File: config.mk
export PLATFORM = ihp-sg13g2
export DESIGN_NAME = botones_comandos
export DESIGN_NICKNAME = d
export VERILOG_FILES = /design/src/rtl/botones_comandos.sv
export SDC_FILE = /design/constraint.sdc
export NUM_CORES = 1
export LEC_CHECK = 0
export BUFFER_PORTS_ARGS = -buffer_cell sg13g2_buf_2
export CORE_UTILIZATION = 40
export DETAILED_ROUTE_END_ITERATION = 10
export PLACE_DENSITY = 0.63
export SYNTH_ARGS = -nofsm -noshare
export SYNTH_HDL_FRONTEND = slang
export SYNTH_SLANG_ARGS = --single-unit
File: constraint.sdc
create_clock -name clk -period 1.6 [get_ports clk]
set_clock_uncertainty 0.05 [all_clocks]
set_input_delay 0.16 -clock clk [delete_from_list [all_inputs] [get_ports clk]]
set_output_delay 0.16 -clock clk [all_outputs]
set_load 0.05 [all_outputs]
File: src/rtl/botones_comandos.sv
// Six-button front end: 2-flop sync, per-channel debounce FSM with auto-repeat
// on the four up/down channels, and registered output arbitration.
module botones_comandos #(
  parameter int unsigned DEB_CYCLES  = 500000,
  parameter int unsigned HOLD_CYCLES = 25000000,
  parameter int unsigned REP_CYCLES  = 5000000,
  parameter int unsigned CNT_W       = 25
) (
  input  logic clk,
  input  logic rst_n,
  input  logic btn_aumf,
  input  logic btn_bajaf,
  input  logic btn_aumC,
  input  logic btn_bajaC,
  input  logic btn_modo,
  input  logic btn_rst,
  output logic aumf_o,
  output logic bajaf_o,
  output logic aumC_o,
  output logic bajaC_o,
  output logic MODO_o,
  output logic MRst_o
);

  localparam int unsigned NCH     = 6;
  localparam int unsigned CH_AUMF  = 0;
  localparam int unsigned CH_BAJAF = 1;
  localparam int unsigned CH_AUMC  = 2;
  localparam int unsigned CH_BAJAC = 3;
  localparam int unsigned CH_MODO  = 4;
  localparam int unsigned CH_RST   = 5;

  localparam logic [NCH-1:0]   REPEAT_MASK = 6'b001111;
  localparam logic [CNT_W-1:0] DEB_LIM     = CNT_W'(DEB_CYCLES);
  localparam logic [CNT_W-1:0] HOLD_LIM    = CNT_W'(HOLD_CYCLES);
  localparam logic [CNT_W-1:0] REP_LIM     = CNT_W'(REP_CYCLES);
  localparam logic [CNT_W-1:0] CNT_ONE     = CNT_W'(1);

  typedef enum logic [1:0] {
    IDLE      = 2'd0,
    DEB_PRESS = 2'd1,
    PRESSED   = 2'd2,
    DEB_REL   = 2'd3
  } state_t;

  logic [NCH-1:0]   btn_raw;
  logic [NCH-1:0]   sync1_q, sync2_q;
  logic [NCH-1:0]   phase_q, phase_d;
  logic [NCH-1:0]   req_q, req_d;
  logic [NCH-1:0]   out_q, out_d;
  state_t           state_q [NCH];
  state_t           state_d [NCH];
  logic [CNT_W-1:0] cnt_q   [NCH];
  logic [CNT_W-1:0] cnt_d   [NCH];

  assign btn_raw = {btn_rst, btn_modo, btn_bajaC, btn_aumC, btn_bajaf, btn_aumf};

  function automatic logic [CNT_W-1:0] sat_inc(input logic [CNT_W-1:0] v);
    return (v == {CNT_W{1'b1}}) ? v : v + CNT_ONE;
  endfunction

  // Synchronizers, channel state, request and output registers
  always_ff @(posedge clk or negedge rst_n) begin
    if (!rst_n) begin
      sync1_q <= '0;
      sync2_q <= '0;
      phase_q <= '0;
      req_q   <= '0;
      out_q   <= '0;
      for (int i = 0; i < NCH; i++) begin
        state_q[i] <= IDLE;
        cnt_q[i]   <= '0;
      end
    end else begin
      sync1_q <= btn_raw;
      sync2_q <= sync1_q;
      phase_q <= phase_d;
      req_q   <= req_d;
      out_q   <= out_d;
      for (int i = 0; i < NCH; i++) begin
        state_q[i] <= state_d[i];
        cnt_q[i]   <= cnt_d[i];
      end
    end
  end

  // Per-channel debounce / repeat next-state; phase_q set means first repeat done
  always_comb begin
    phase_d = phase_q;
    req_d   = '0;
    for (int i = 0; i < NCH; i++) begin
      state_d[i] = state_q[i];
      cnt_d[i]   = cnt_q[i];
      case (state_q[i])
        IDLE: begin
          cnt_d[i] = '0;
          if (sync2_q[i]) begin
            state_d[i] = DEB_PRESS;
            cnt_d[i]   = CNT_ONE;
          end
        end
        DEB_PRESS: begin
          if (cnt_q[i] == DEB_LIM) begin
            state_d[i] = PRESSED;
            cnt_d[i]   = '0;
            phase_d[i] = 1'b0;
            req_d[i]   = 1'b1;
          end else if (!sync2_q[i]) begin
            state_d[i] = IDLE;
            cnt_d[i]   = '0;
          end else begin
            cnt_d[i] = sat_inc(cnt_q[i]);
          end
        end
        PRESSED: begin
          if (!sync2_q[i]) begin
            state_d[i] = DEB_REL;
            cnt_d[i]   = CNT_ONE;
          end else if (REPEAT_MASK[i]) begin
            if (cnt_q[i] == (phase_q[i] ? REP_LIM : HOLD_LIM)) begin
              cnt_d[i]   = '0;
              phase_d[i] = 1'b1;
              req_d[i]   = 1'b1;
            end else begin
              cnt_d[i] = sat_inc(cnt_q[i]);
            end
          end
        end
        DEB_REL: begin
          if (cnt_q[i] == DEB_LIM) begin
            state_d[i] = IDLE;
            cnt_d[i]   = '0;
          end else if (sync2_q[i]) begin
            state_d[i] = PRESSED;
            cnt_d[i]   = '0;
          end else begin
            cnt_d[i] = sat_inc(cnt_q[i]);
          end
        end
        default: begin
          state_d[i] = IDLE;
          cnt_d[i]   = '0;
        end
      endcase
    end
  end

  // Reset command wins outright; opposing up/down requests cancel each other
  always_comb begin
    out_d = '0;
    if (req_q[CH_RST]) begin
      out_d[CH_RST] = 1'b1;
    end else begin
      out_d[CH_AUMF]  = req_q[CH_AUMF]  & ~req_q[CH_BAJAF];
      out_d[CH_BAJAF] = req_q[CH_BAJAF] & ~req_q[CH_AUMF];
      out_d[CH_AUMC]  = req_q[CH_AUMC]  & ~req_q[CH_BAJAC];
      out_d[CH_BAJAC] = req_q[CH_BAJAC] & ~req_q[CH_AUMC];
      out_d[CH_MODO]  = req_q[CH_MODO];
    end
  end

  assign aumf_o  = out_q[CH_AUMF];
  assign bajaf_o = out_q[CH_BAJAF];
  assign aumC_o  = out_q[CH_AUMC];
  assign bajaC_o = out_q[CH_BAJAC];
  assign MODO_o  = out_q[CH_MODO];
  assign MRst_o  = out_q[CH_RST];

endmodule

==> impl_metrics.py, run 1 <==
metrics = {
    "timing": {
        "worst_pin_slew_ns": 0.361,
        "hold_violations": 0,
        "setup_violations": 0,
        "layout_setup_ws_ns": 0.0824,
        "slew_headroom": 0.856,
        "layout_min_cycle_time_ns": 1.52,
        "fin_crit_sh": 0.949,
        "tns_ns": 0,
        "drv_slew": 0,
        "drv_fanout": 1,
        "max_freq_ghz": 0.659,
    },
    "critical_path": {
        "required_ns": 1.80,
        "cp.arrival_ns": 1.72,
        "cp_max_fo": 8,
        "ff2ff_setup_slack_ns": 0.08,
        "start_kind": "flip-flop",
        "timing.rr.end": "cnt_q[56]",
        "reg2reg_depth": 7,
        "crit_type": "reg2reg",
        "cp-end-kind": "flip-flop",
        "crit_path_start": "cnt_q[70]",
        "worst_r2r_startpoint": "cnt_q[70]",
    },
    "detailed_routing": {
        "vias_per_cell": 6.51,
        "drc": 0,
        "dr.pass1.iters": 4,
        "wire_per_inst_um": 23.5,
        "route.metal4.wl_um": 706,
        "route.vias.total": 8606,
        "final_antenna_net_count": 0,
        "routed-wl-metal3_um": 13800,
        "routed_wl_um": 31100,
        "drt-metal2-wl_um": 16500,
        "drt_iter0_markers": 485,
    },
    "placed_design": {
        "post-place-ws_ns": 0.0268,
        "place_hpwl_um": 22900,
        "gp_congestion": 0.458,
        "numPortBuffers": 13,
    },
    "clock_network": {
        "cts_made_buffers": 49,
        "cts_max_level": 5,
        "cts_tree": "done",
        "clock-root-buffer": "buf_8",
        "clock_latency_ns": 0.38,
        "numClockSinks": 190,
        "clkTransAtPathRegs_ns": 0.03,
        "clockBufferDepth": 3,
    },
    "global_route": {
        "grt-ovfl-total": 0,
        "grt_max_degree": 17,
        "antenna_found_initial": 0,
        "grt_pass1_wl_um": 51500,
        "grt_use_total": 0.0644,
        "grt_pass1_vias": 8687,
    },
    "die": {
        "taps": 0,
        "die_y_um": 253,
        "core_um2": 46800,
        "rows": 57,
        "initial_core_util": 0.405,
        "io-pin-count": 14,
        "die_w_um": 253,
        "die_area_um2": 64000,
    },
    "outcome": {
        "outcome": "complete, but fails checks",
        "violations": "fanout limit",
    },
    "synthesis": {
        "synth_area_leaders": "dfrbpq_1 (49%), a21oi_1 (8.0%), o21ai_1 (4.7%)",
        "synth_fp_nets": 1212,
        "yosysUniqueCellTypes": 30,
        "avgSynthCellArea_um2": 15.8,
        "synth-seq-cells": 190,
        "seq_area_frac_synth": 0.490,
        "yosys_warnings": 1,
        "syn_area_um2": 19000,
        "synth_top_area_share": 0.490,
        "synth_area_leader_cell": "dfrbpq_1",
        "synthCells": 1204,
    },
    "power": {
        "powerDensity_nw_per_um2": 531,
        "max-vdd-ir-drop_mv": 11.1,
        "p_leak_uw": 1.71,
    },
    "finish": {
        "layout.cells.most_common_list": "dfrbpq_1 (189), a21oi_1 (164), buf_1 (132)",
        "syn_to_final_growth_pct": 10.7,
        "final_common_cell": "dfrbpq_1",
        "drive_gt1_frac": 0.0787,
        "fin_nets": 1329,
        "n_antenna_cell": 0,
    },
    "worst_hold_path": {
        "hold_path.class": "in2async",
    },
    "job": {
        "max-cap-violations": 0,
    },
}
report_power, final:
group	internal (µW)	switching [µW]
registers	6460	30.6
clock network	2970	1450
logic	97.1	163
worst max-delay path by stage:
stage	to	slack [ns]	cells past startpoint
final	cnt_q[56]	0.08	7
after CTS	cnt_q[65]	0.009	7
after detailed placement	cnt_q[56]	0.03	7
after floorplan	cnt_q[14]	0.05	11
after global placement	cnt_q[64]	0.05	7
after global routing	cnt_q[71]	-0.01	7
stage by stage:
| stage | total power, µW | area, µm² | hold slack, ns | std cells | utilization |
|---|---|---|---|---|---|
| after floorplan | 6680 | 19000 | 0.134 | 1204 | - |
| after global placement | 6790 | 19200 | 0.134 | 1254 | 0.411 |
| after detailed placement | 6790 | 19200 | 0.134 | 1254 | 0.411 |
| after CTS | 11200 | 20900 | 0.0589 | 1311 | 0.445 |
| after global routing | 11500 | 21000 | 0.0464 | 1321 | 0.449 |
| final | 11200 | 21000 | 0.0598 | 1321 | 0.449 |
routing by layer:
metal / vias up / part of all wire / GRT usage
Metal5: - / 0.00055 / 0
Metal4: 2 / 0.023 / 0
Metal3: 149 / 0.45 / 0.104
Metal2: 3915 / 0.53 / 0.159
Metal1: 4540 / - / -
synthesized netlist by cell type (all sizes together):
cell type	instances
xor2	35
and4	15
buf	109
xnor2	52
o21ai	99
and3	12
nand4	47
nand3b	9
nor4	43
and2	24
a221oi	3
or4	11
mux2	1
nand2	86
nor2	71
nor3	24
or2	13
dfrbpq	190
nand2b	26
a21oi	168
a21o	18
inv	70
nor2b	21
a22oi	7
nand3	50
logic make-up after synthesis:
group           after synthesis  synth area share
mux                           1          0.000955
xor+xnor                     87            0.0665
compound gates              295             0.146
flops                       190             0.490
simple gates                452             0.225
buf+inv                     179            0.0722
what timing repair did:
item / CTS / global route
setup endpoints to repair: 0 / 88
resized for setup: 0 / 18
hold endpoints to repair: 6 / 0
hold buffers: 6 / 0
setup buffers: 0 / 10
area by class of cell:
class | instances | area, µm²
Fill cell | 2829 | 25800
Sequential cell | 190 | 9310
Multi-Input combinational cell | 835 | 8390
Clock buffer | 49 | 1500
Timing Repair Buffer | 175 | 1440
Inverter | 70 | 381
Clock inverter | 2 | 10.9
state kept, by name, indices dropped and copies added, names as in the netlist:
name,count
req_q,6
phase_q,4
sync2_q,6
out_q,6
sync1_q,6
cnt_q,150
state_q,12
critical path: stages (launching register included):
cell,delay [ns]
dfrbpq_1,0.21
or4_1,0.25
nor4_2,0.16
a21oi_2,0.09
or4_1,0.22
a221oi_1,0.20
buf_4,0.18
a21oi_1,0.04
(Power assumes the default switching activity.)
==> run 2, diff against run 1 <==
--- a/config.mk
+++ b/config.mk
@@ -8,7 +8,8 @@
 export BUFFER_PORTS_ARGS = -buffer_cell sg13g2_buf_2
 export CORE_UTILIZATION = 40
 export DETAILED_ROUTE_END_ITERATION = 10
-export PLACE_DENSITY = 0.63
+export PLACE_DENSITY = 0.65
 export SYNTH_ARGS = -nofsm -noshare
 export SYNTH_HDL_FRONTEND = slang
 export SYNTH_SLANG_ARGS = --single-unit
+export TNS_END_PERCENT = 50
==> run 2 against run 1 <==
  * The flow still finishes with violations (fanout limit)
  * Non-clock buffer count is 3 higher
  * First-iteration DRC count rose by 13%
  * Clock power about the same
  * Wire length is 1.1% higher
  * Power is essentially flat
  * Maximum frequency increased by 0.30%
  * Setup slack better by 0.0045 ns
  * Cell count increased by 0.23%
  * Global-route usage up 0.10 points
==> impl_metrics.py, run 2 (synthesis gave the netlist of run 1 again) <==
metrics = {
    "outcome": {
        "outcome": "complete, but fails checks",
        "violations": "fanout limit",
    },
    "detailed_routing": {
        "dr.pass1.iters": 5,
        "final_antenna_net_count": 0,
        "route.vias.total": 8692,
        "vias_per_cell": 6.56,
        "wire_per_inst_um": 23.7,
        "drc": 0,
        "drt_iter0_markers": 549,
        "routed_wl_um": 31400,
    },
    "finish": {
        "regMostFlops": "cnt_q",
        "layout.cells.most_common_list": "dfrbpq_1 (190), a21oi_1 (164), buf_1 (121)",
        "drive_gt1_frac": 0.0906,
        "reg.largest.list": "cnt_q: 150 flops, state_q: 12 flops",
        "fill_cells": 2804,
        "largest_reg_flops": 150,
        "final_common_cell": "dfrbpq_1",
        "syn_to_final_growth_pct": 11.3,
        "n_antenna_cell": 0,
        "utilization": 0.451,
        "fin_nets": 1332,
        "fin_cells": 1324,
    },
    "worst_hold_path": {
        "hold_path.class": "in2async",
    },
    "placed_design": {
        "gp_congestion": 0.464,
        "post-place-cells": 1261,
        "numPortBuffers": 13,
        "place_hpwl_um": 23100,
        "post-place-ws_ns": 0.0288,
    },
    "global_route": {
        "grt.busiest_layer": "Metal2",
        "grt_pass1_vias": 8946,
        "grtUsagemetal3": 0.105,
        "grt_use_total": 0.0654,
        "antenna_found_initial": 0,
        "grt_pass1_wl_um": 52600,
        "grt-ovfl-total": 0,
        "grt_max_degree": 17,
        "metal4_usage": 0.000608,
        "gr-usage-metal2": 0.161,
    },
    "critical_path": {
        "cp-end-kind": "flip-flop",
        "cp_num_buf_inv": 1,
        "cpMostUsedCell": "and4_1",
        "cp_max_fo": 7,
        "cp.arrival_ns": 1.69,
        "crit_slowest_cell": "and4_2",
        "required_ns": 1.78,
        "cp_top_family": "simple AND/OR/NAND/NOR gates",
        "crit_path_cell_trace": "and4_1, and4_1, and4_1, and4_2, buf_2, o21ai_1, o21ai_1",
        "crit_type": "reg2reg",
        "max_stage_delay_ns": 0.24,
        "start_kind": "flip-flop",
    },
    "timing": {
        "worst_pin_slew_ns": 0.344,
        "fin_crit_sh": 0.946,
        "hold_violations": 0,
        "max_freq_ghz": 0.661,
        "layout_min_cycle_time_ns": 1.51,
        "rsz0062_at_grt": "true",
        "slew_headroom": 0.863,
        "drv_fanout": 1,
        "layout_setup_ws_ns": 0.0869,
        "drv_slew": 0,
        "setup_violations": 0,
        "hold_ws_ns": 0.0368,
    },
    "die": {
        "die_y_um": 253,
        "core_um2": 46800,
        "die_area_um2": 64000,
        "die_w_um": 253,
        "initial_core_util": 0.405,
        "rows": 57,
        "io-pin-count": 14,
        "taps": 0,
    },
    "clock_network": {
        "numClockSinks": 190,
        "clkTransAtPathRegs_ns": 0.03,
        "clock-root-buffer": "buf_8",
        "clockBufferDepth": 3,
        "clock_latency_ns": 0.37,
        "cts_tree": "done",
        "cts_made_buffers": 49,
        "cts_max_level": 5,
    },
    "power": {
        "power.total_uw": 11200,
        "p_leak_uw": 1.71,
        "powerDensity_nw_per_um2": 528,
        "max-vdd-ir-drop_mv": 6.94,
    },
    "job": {
        "max-cap-violations": 0,
    },
}
run 2: changes by cell type in the layout (fill, tap and decap cells not counted), sizes merged:
cell	change
buf	+3
run 2: power by group:
part           internal, µW  total, µW  switching [µW]
Combinational           104        275             171
Sequential             6460       6480            26.5
Clock                  2970       4410            1440
Total                  9530      11200            1640
run 2: layer usage:
layer	up-vias	wire [µm]
Metal5	-	4
Metal4	2	621
Metal3	143	14000
Metal2	4014	16800
Metal1	4533	-
run 2: repair_timing:
item	CTS	global route
gates resized for setup	0	25
hold endpoints to repair	6	0
hold buffers	6	0
setup endpoints to repair	0	85
setup buffers	0	6
run 2: stage by stage:
stage | TNS, ns | area, µm²
after floorplan | 0 | 19000
after global placement | 0 | 19400
after detailed placement | 0 | 19400
after CTS | 0 | 21000
after global routing | -0.0766 | 21100
final | 0 | 21100
run 2: final cells by class:
type,instances,area (µm²),share of cell area
clock buffer,49,1500,0.0711
clock inverter,2,10.9,0.000515
inverter,70,381,0.0180
multi-input combinational,835,8410,0.398
sequential,190,9310,0.440
timing repair buffer,178,1540,0.0727
run 2: final timing paths:
kind | from | to | slack (ns) | cells past startpoint
setup / recovery | cnt_q[10] | cnt_q[6] | 0.09 | 7
hold / removal | rst_n | cnt_q[31] | 0.04 | 1
setup reg to reg | cnt_q[10] | cnt_q[6] | 0.09 | 7
hold reg to reg | sync1_q[3] | sync2_q[3] | 0.14 | 0
max in group asynchronous | rst_n | cnt_q[143] | 0.99 | 3
min in group clk | sync1_q[3] | sync2_q[3] | 0.14 | 0
run 2: worst reg2reg max path, delay by kind of cell, from the launching register on:
family | cells | stage delay [ns]
AND/OR/NAND/NOR | 4 | 0.81
flip-flops | 1 | 0.22
buffers and inverters | 1 | 0.14
AO/OA/AOI/OAI | 2 | 0.15
==> run 3, diff against run 2 <==
--- a/config.mk
+++ b/config.mk
@@ -6,9 +6,10 @@
 export NUM_CORES = 1
 export LEC_CHECK = 0
 export BUFFER_PORTS_ARGS = -buffer_cell sg13g2_buf_2
-export CORE_UTILIZATION = 40
+export CORE_UTILIZATION = 55
 export DETAILED_ROUTE_END_ITERATION = 10
-export PLACE_DENSITY = 0.65
+export PLACE_DENSITY = 0.84
+export SLEW_MARGIN = 20
 export SYNTH_ARGS = -nofsm -noshare
 export SYNTH_HDL_FRONTEND = slang
 export SYNTH_SLANG_ARGS = --single-unit
==> run 3 against run 2 <==
  * The run ends with fanout limit, setup timing unresolved
  * Clock power about the same
  * Setup slack worse by 0.088 ns
  * Hold slack gained 0.11 ns
  * Sequential power barely moved
  * Sequential cell count is the same
  * Count of clock-buffer cells in the layout unchanged
  * Utilization is 18 points higher
  * Cell count up 0.45%
==> impl_metrics.py, run 3 (synthesis gave the netlist of run 1 again) <==
metrics = {
    "die": {
        "die_y_um": 221,
        "rows": 48,
        "die_w_um": 221,
        "die_area_um2": 48800,
        "core_um2": 33600,
        "taps": 0,
        "io-pin-count": 14,
        "initial_core_util": 0.565,
    },
    "finish": {
        "fin_nets": 1338,
        "final_common_cell": "dfrbpq_1",
        "fin_cells": 1330,
        "final_area_um2": 21100,
        "syn_to_final_growth_pct": 11.2,
        "reg.largest.list": "cnt_q: 150 flops, state_q: 12 flops",
        "drive_gt1_frac": 0.0789,
        "largest_reg_flops": 150,
        "n_antenna_cell": 0,
        "regMostFlops": "cnt_q",
        "layout.cells.most_common_list": "dfrbpq_1 (188), a21oi_1 (167), buf_1 (141)",
    },
    "placed_design": {
        "post-place-cells": 1250,
        "gp_congestion": 0.459,
        "numPortBuffers": 13,
        "placed_area_um2": 19200,
        "place_hpwl_um": 22500,
    },
    "timing": {
        "drv_slew": 0,
        "max_freq_ghz": 0.624,
        "layout_setup_ws_ns": -0.00144,
        "worst_pin_slew_ns": 0.366,
        "hold_violations": 0,
        "hold_ws_ns": 0.143,
        "slew_headroom": 0.854,
        "tns_ns": -0.00144,
        "setup_violations": 1,
        "fin_crit_sh": 1.00,
        "layout_min_cycle_time_ns": 1.60,
        "drv_fanout": 1,
    },
    "detailed_routing": {
        "wire_per_inst_um": 23.7,
        "vias_per_cell": 6.65,
        "routed_wl_um": 31500,
        "drc": 0,
        "dr.pass1.iters": 5,
        "route.vias.total": 8846,
        "drt_iter0_markers": 602,
        "final_antenna_net_count": 0,
    },
    "critical_path": {
        "cp.arrival_ns": 1.80,
        "crit_type": "reg2reg",
        "worst_r2r_startpoint": "cnt_q[70]",
        "start_kind": "flip-flop",
        "required_ns": 1.80,
        "cp_max_fo": 8,
        "ff2ff_setup_slack_ns": -0.001,
        "reg2reg_depth": 8,
        "timing.rr.end": "cnt_q[69]",
        "cp-end-kind": "flip-flop",
    },
    "worst_hold_path": {
        "hold_path_startpoint": "sync1_q[0]",
        "hold_path.class": "reg2reg",
        "hold_depth": 0,
        "min_to": "sync2_q[0]",
    },
    "global_route": {
        "grt_use_total": 0.0853,
        "grt_pass1_wl_um": 51600,
        "antenna_found_initial": 0,
        "grt_pass1_vias": 8627,
        "grt-ovfl-total": 0,
        "grt_max_degree": 17,
    },
    "clock_network": {
        "cts_made_buffers": 49,
        "clock-root-buffer": "buf_8",
        "numClockSinks": 190,
        "cts_max_level": 5,
        "cts_tree": "done",
        "clock_latency_ns": 0.37,
        "clkTransAtPathRegs_ns": 0.03,
        "clockBufferDepth": 3,
    },
    "outcome": {
        "outcome": "complete, but fails checks",
        "violations": "fanout limit, setup timing",
    },
    "power": {
        "p_leak_uw": 0.898,
        "max-vdd-ir-drop_mv": 13.4,
        "power.total_uw": 11200,
        "powerDensity_nw_per_um2": 529,
    },
    "job": {
        "max-cap-violations": 0,
    },
}
==> run 3: cell type report <==
cell class | count | area, µm²
Sequential cell | 190 | 9310
Fill cell | 1666 | 12500
Timing Repair Buffer | 184 | 1520
Clock inverter | 2 | 10.9
Multi-Input combinational cell | 835 | 8400
Clock buffer | 49 | 1500
Inverter | 70 | 381
==> run 3: metal layers <==
metal,wire (µm),GRT usage
Metal2,17000,0.220
Metal3,13000,0.128
Metal4,1420,0.00307
Metal5,25,0
==> run 3: what timing repair did <==
| item | CTS | global route |
|---|---|---|
| setup endpoints to repair | 9 | 99 |
| hold buffers | 7 | 0 |
| resized for setup | 1 | 17 |
| setup buffers | 0 | 22 |
| pin swaps | 1 | 17 |
| hold endpoints to repair | 7 | 0 |
==> run 3: report_power, final <==
group | switching [µW] | internal, µW
registers | 31.1 | 6460
logic | 169 | 101
clock network | 1440 | 2970
==> run 3: stage by stage <==
stage                util  setup WS, ns
floorplan               -        0.0542
global placement    0.572        0.0562
detailed placement  0.572       -0.0151
CTS                 0.621       0.00778
global route        0.628       -0.0972
finish              0.628      -0.00144
==> run 3: worst max-delay path: stages, from the launching register on <==
cell and delay [ns]:
dfrbpq_1 0.20, or4_1 0.25, nor4_2 0.16, a21oi_2 0.11, or4_1 0.23, a221oi_1 0.16, buf_4 0.16, buf_1 0.10
a21oi_1 0.05
==> run 3: worst max-delay path by stage <==
| stage | start | endpoint | slack (ns) | cells past startpoint |
|---|---|---|---|---|
| final | cnt_q[70] | cnt_q[69] | -0.001 | 8 |
| after global routing | cnt_q[70] | cnt_q[69] | -0.1 | 8 |
| after CTS | cnt_q[101] | cnt_q[107] | 0.008 | 6 |
| after detailed placement | cnt_q[63] | cnt_q[53] | -0.02 | 7 |
| after global placement | cnt_q[63] | cnt_q[53] | 0.06 | 7 |
| after floorplan | cnt_q[9] | cnt_q[14] | 0.05 | 11 |
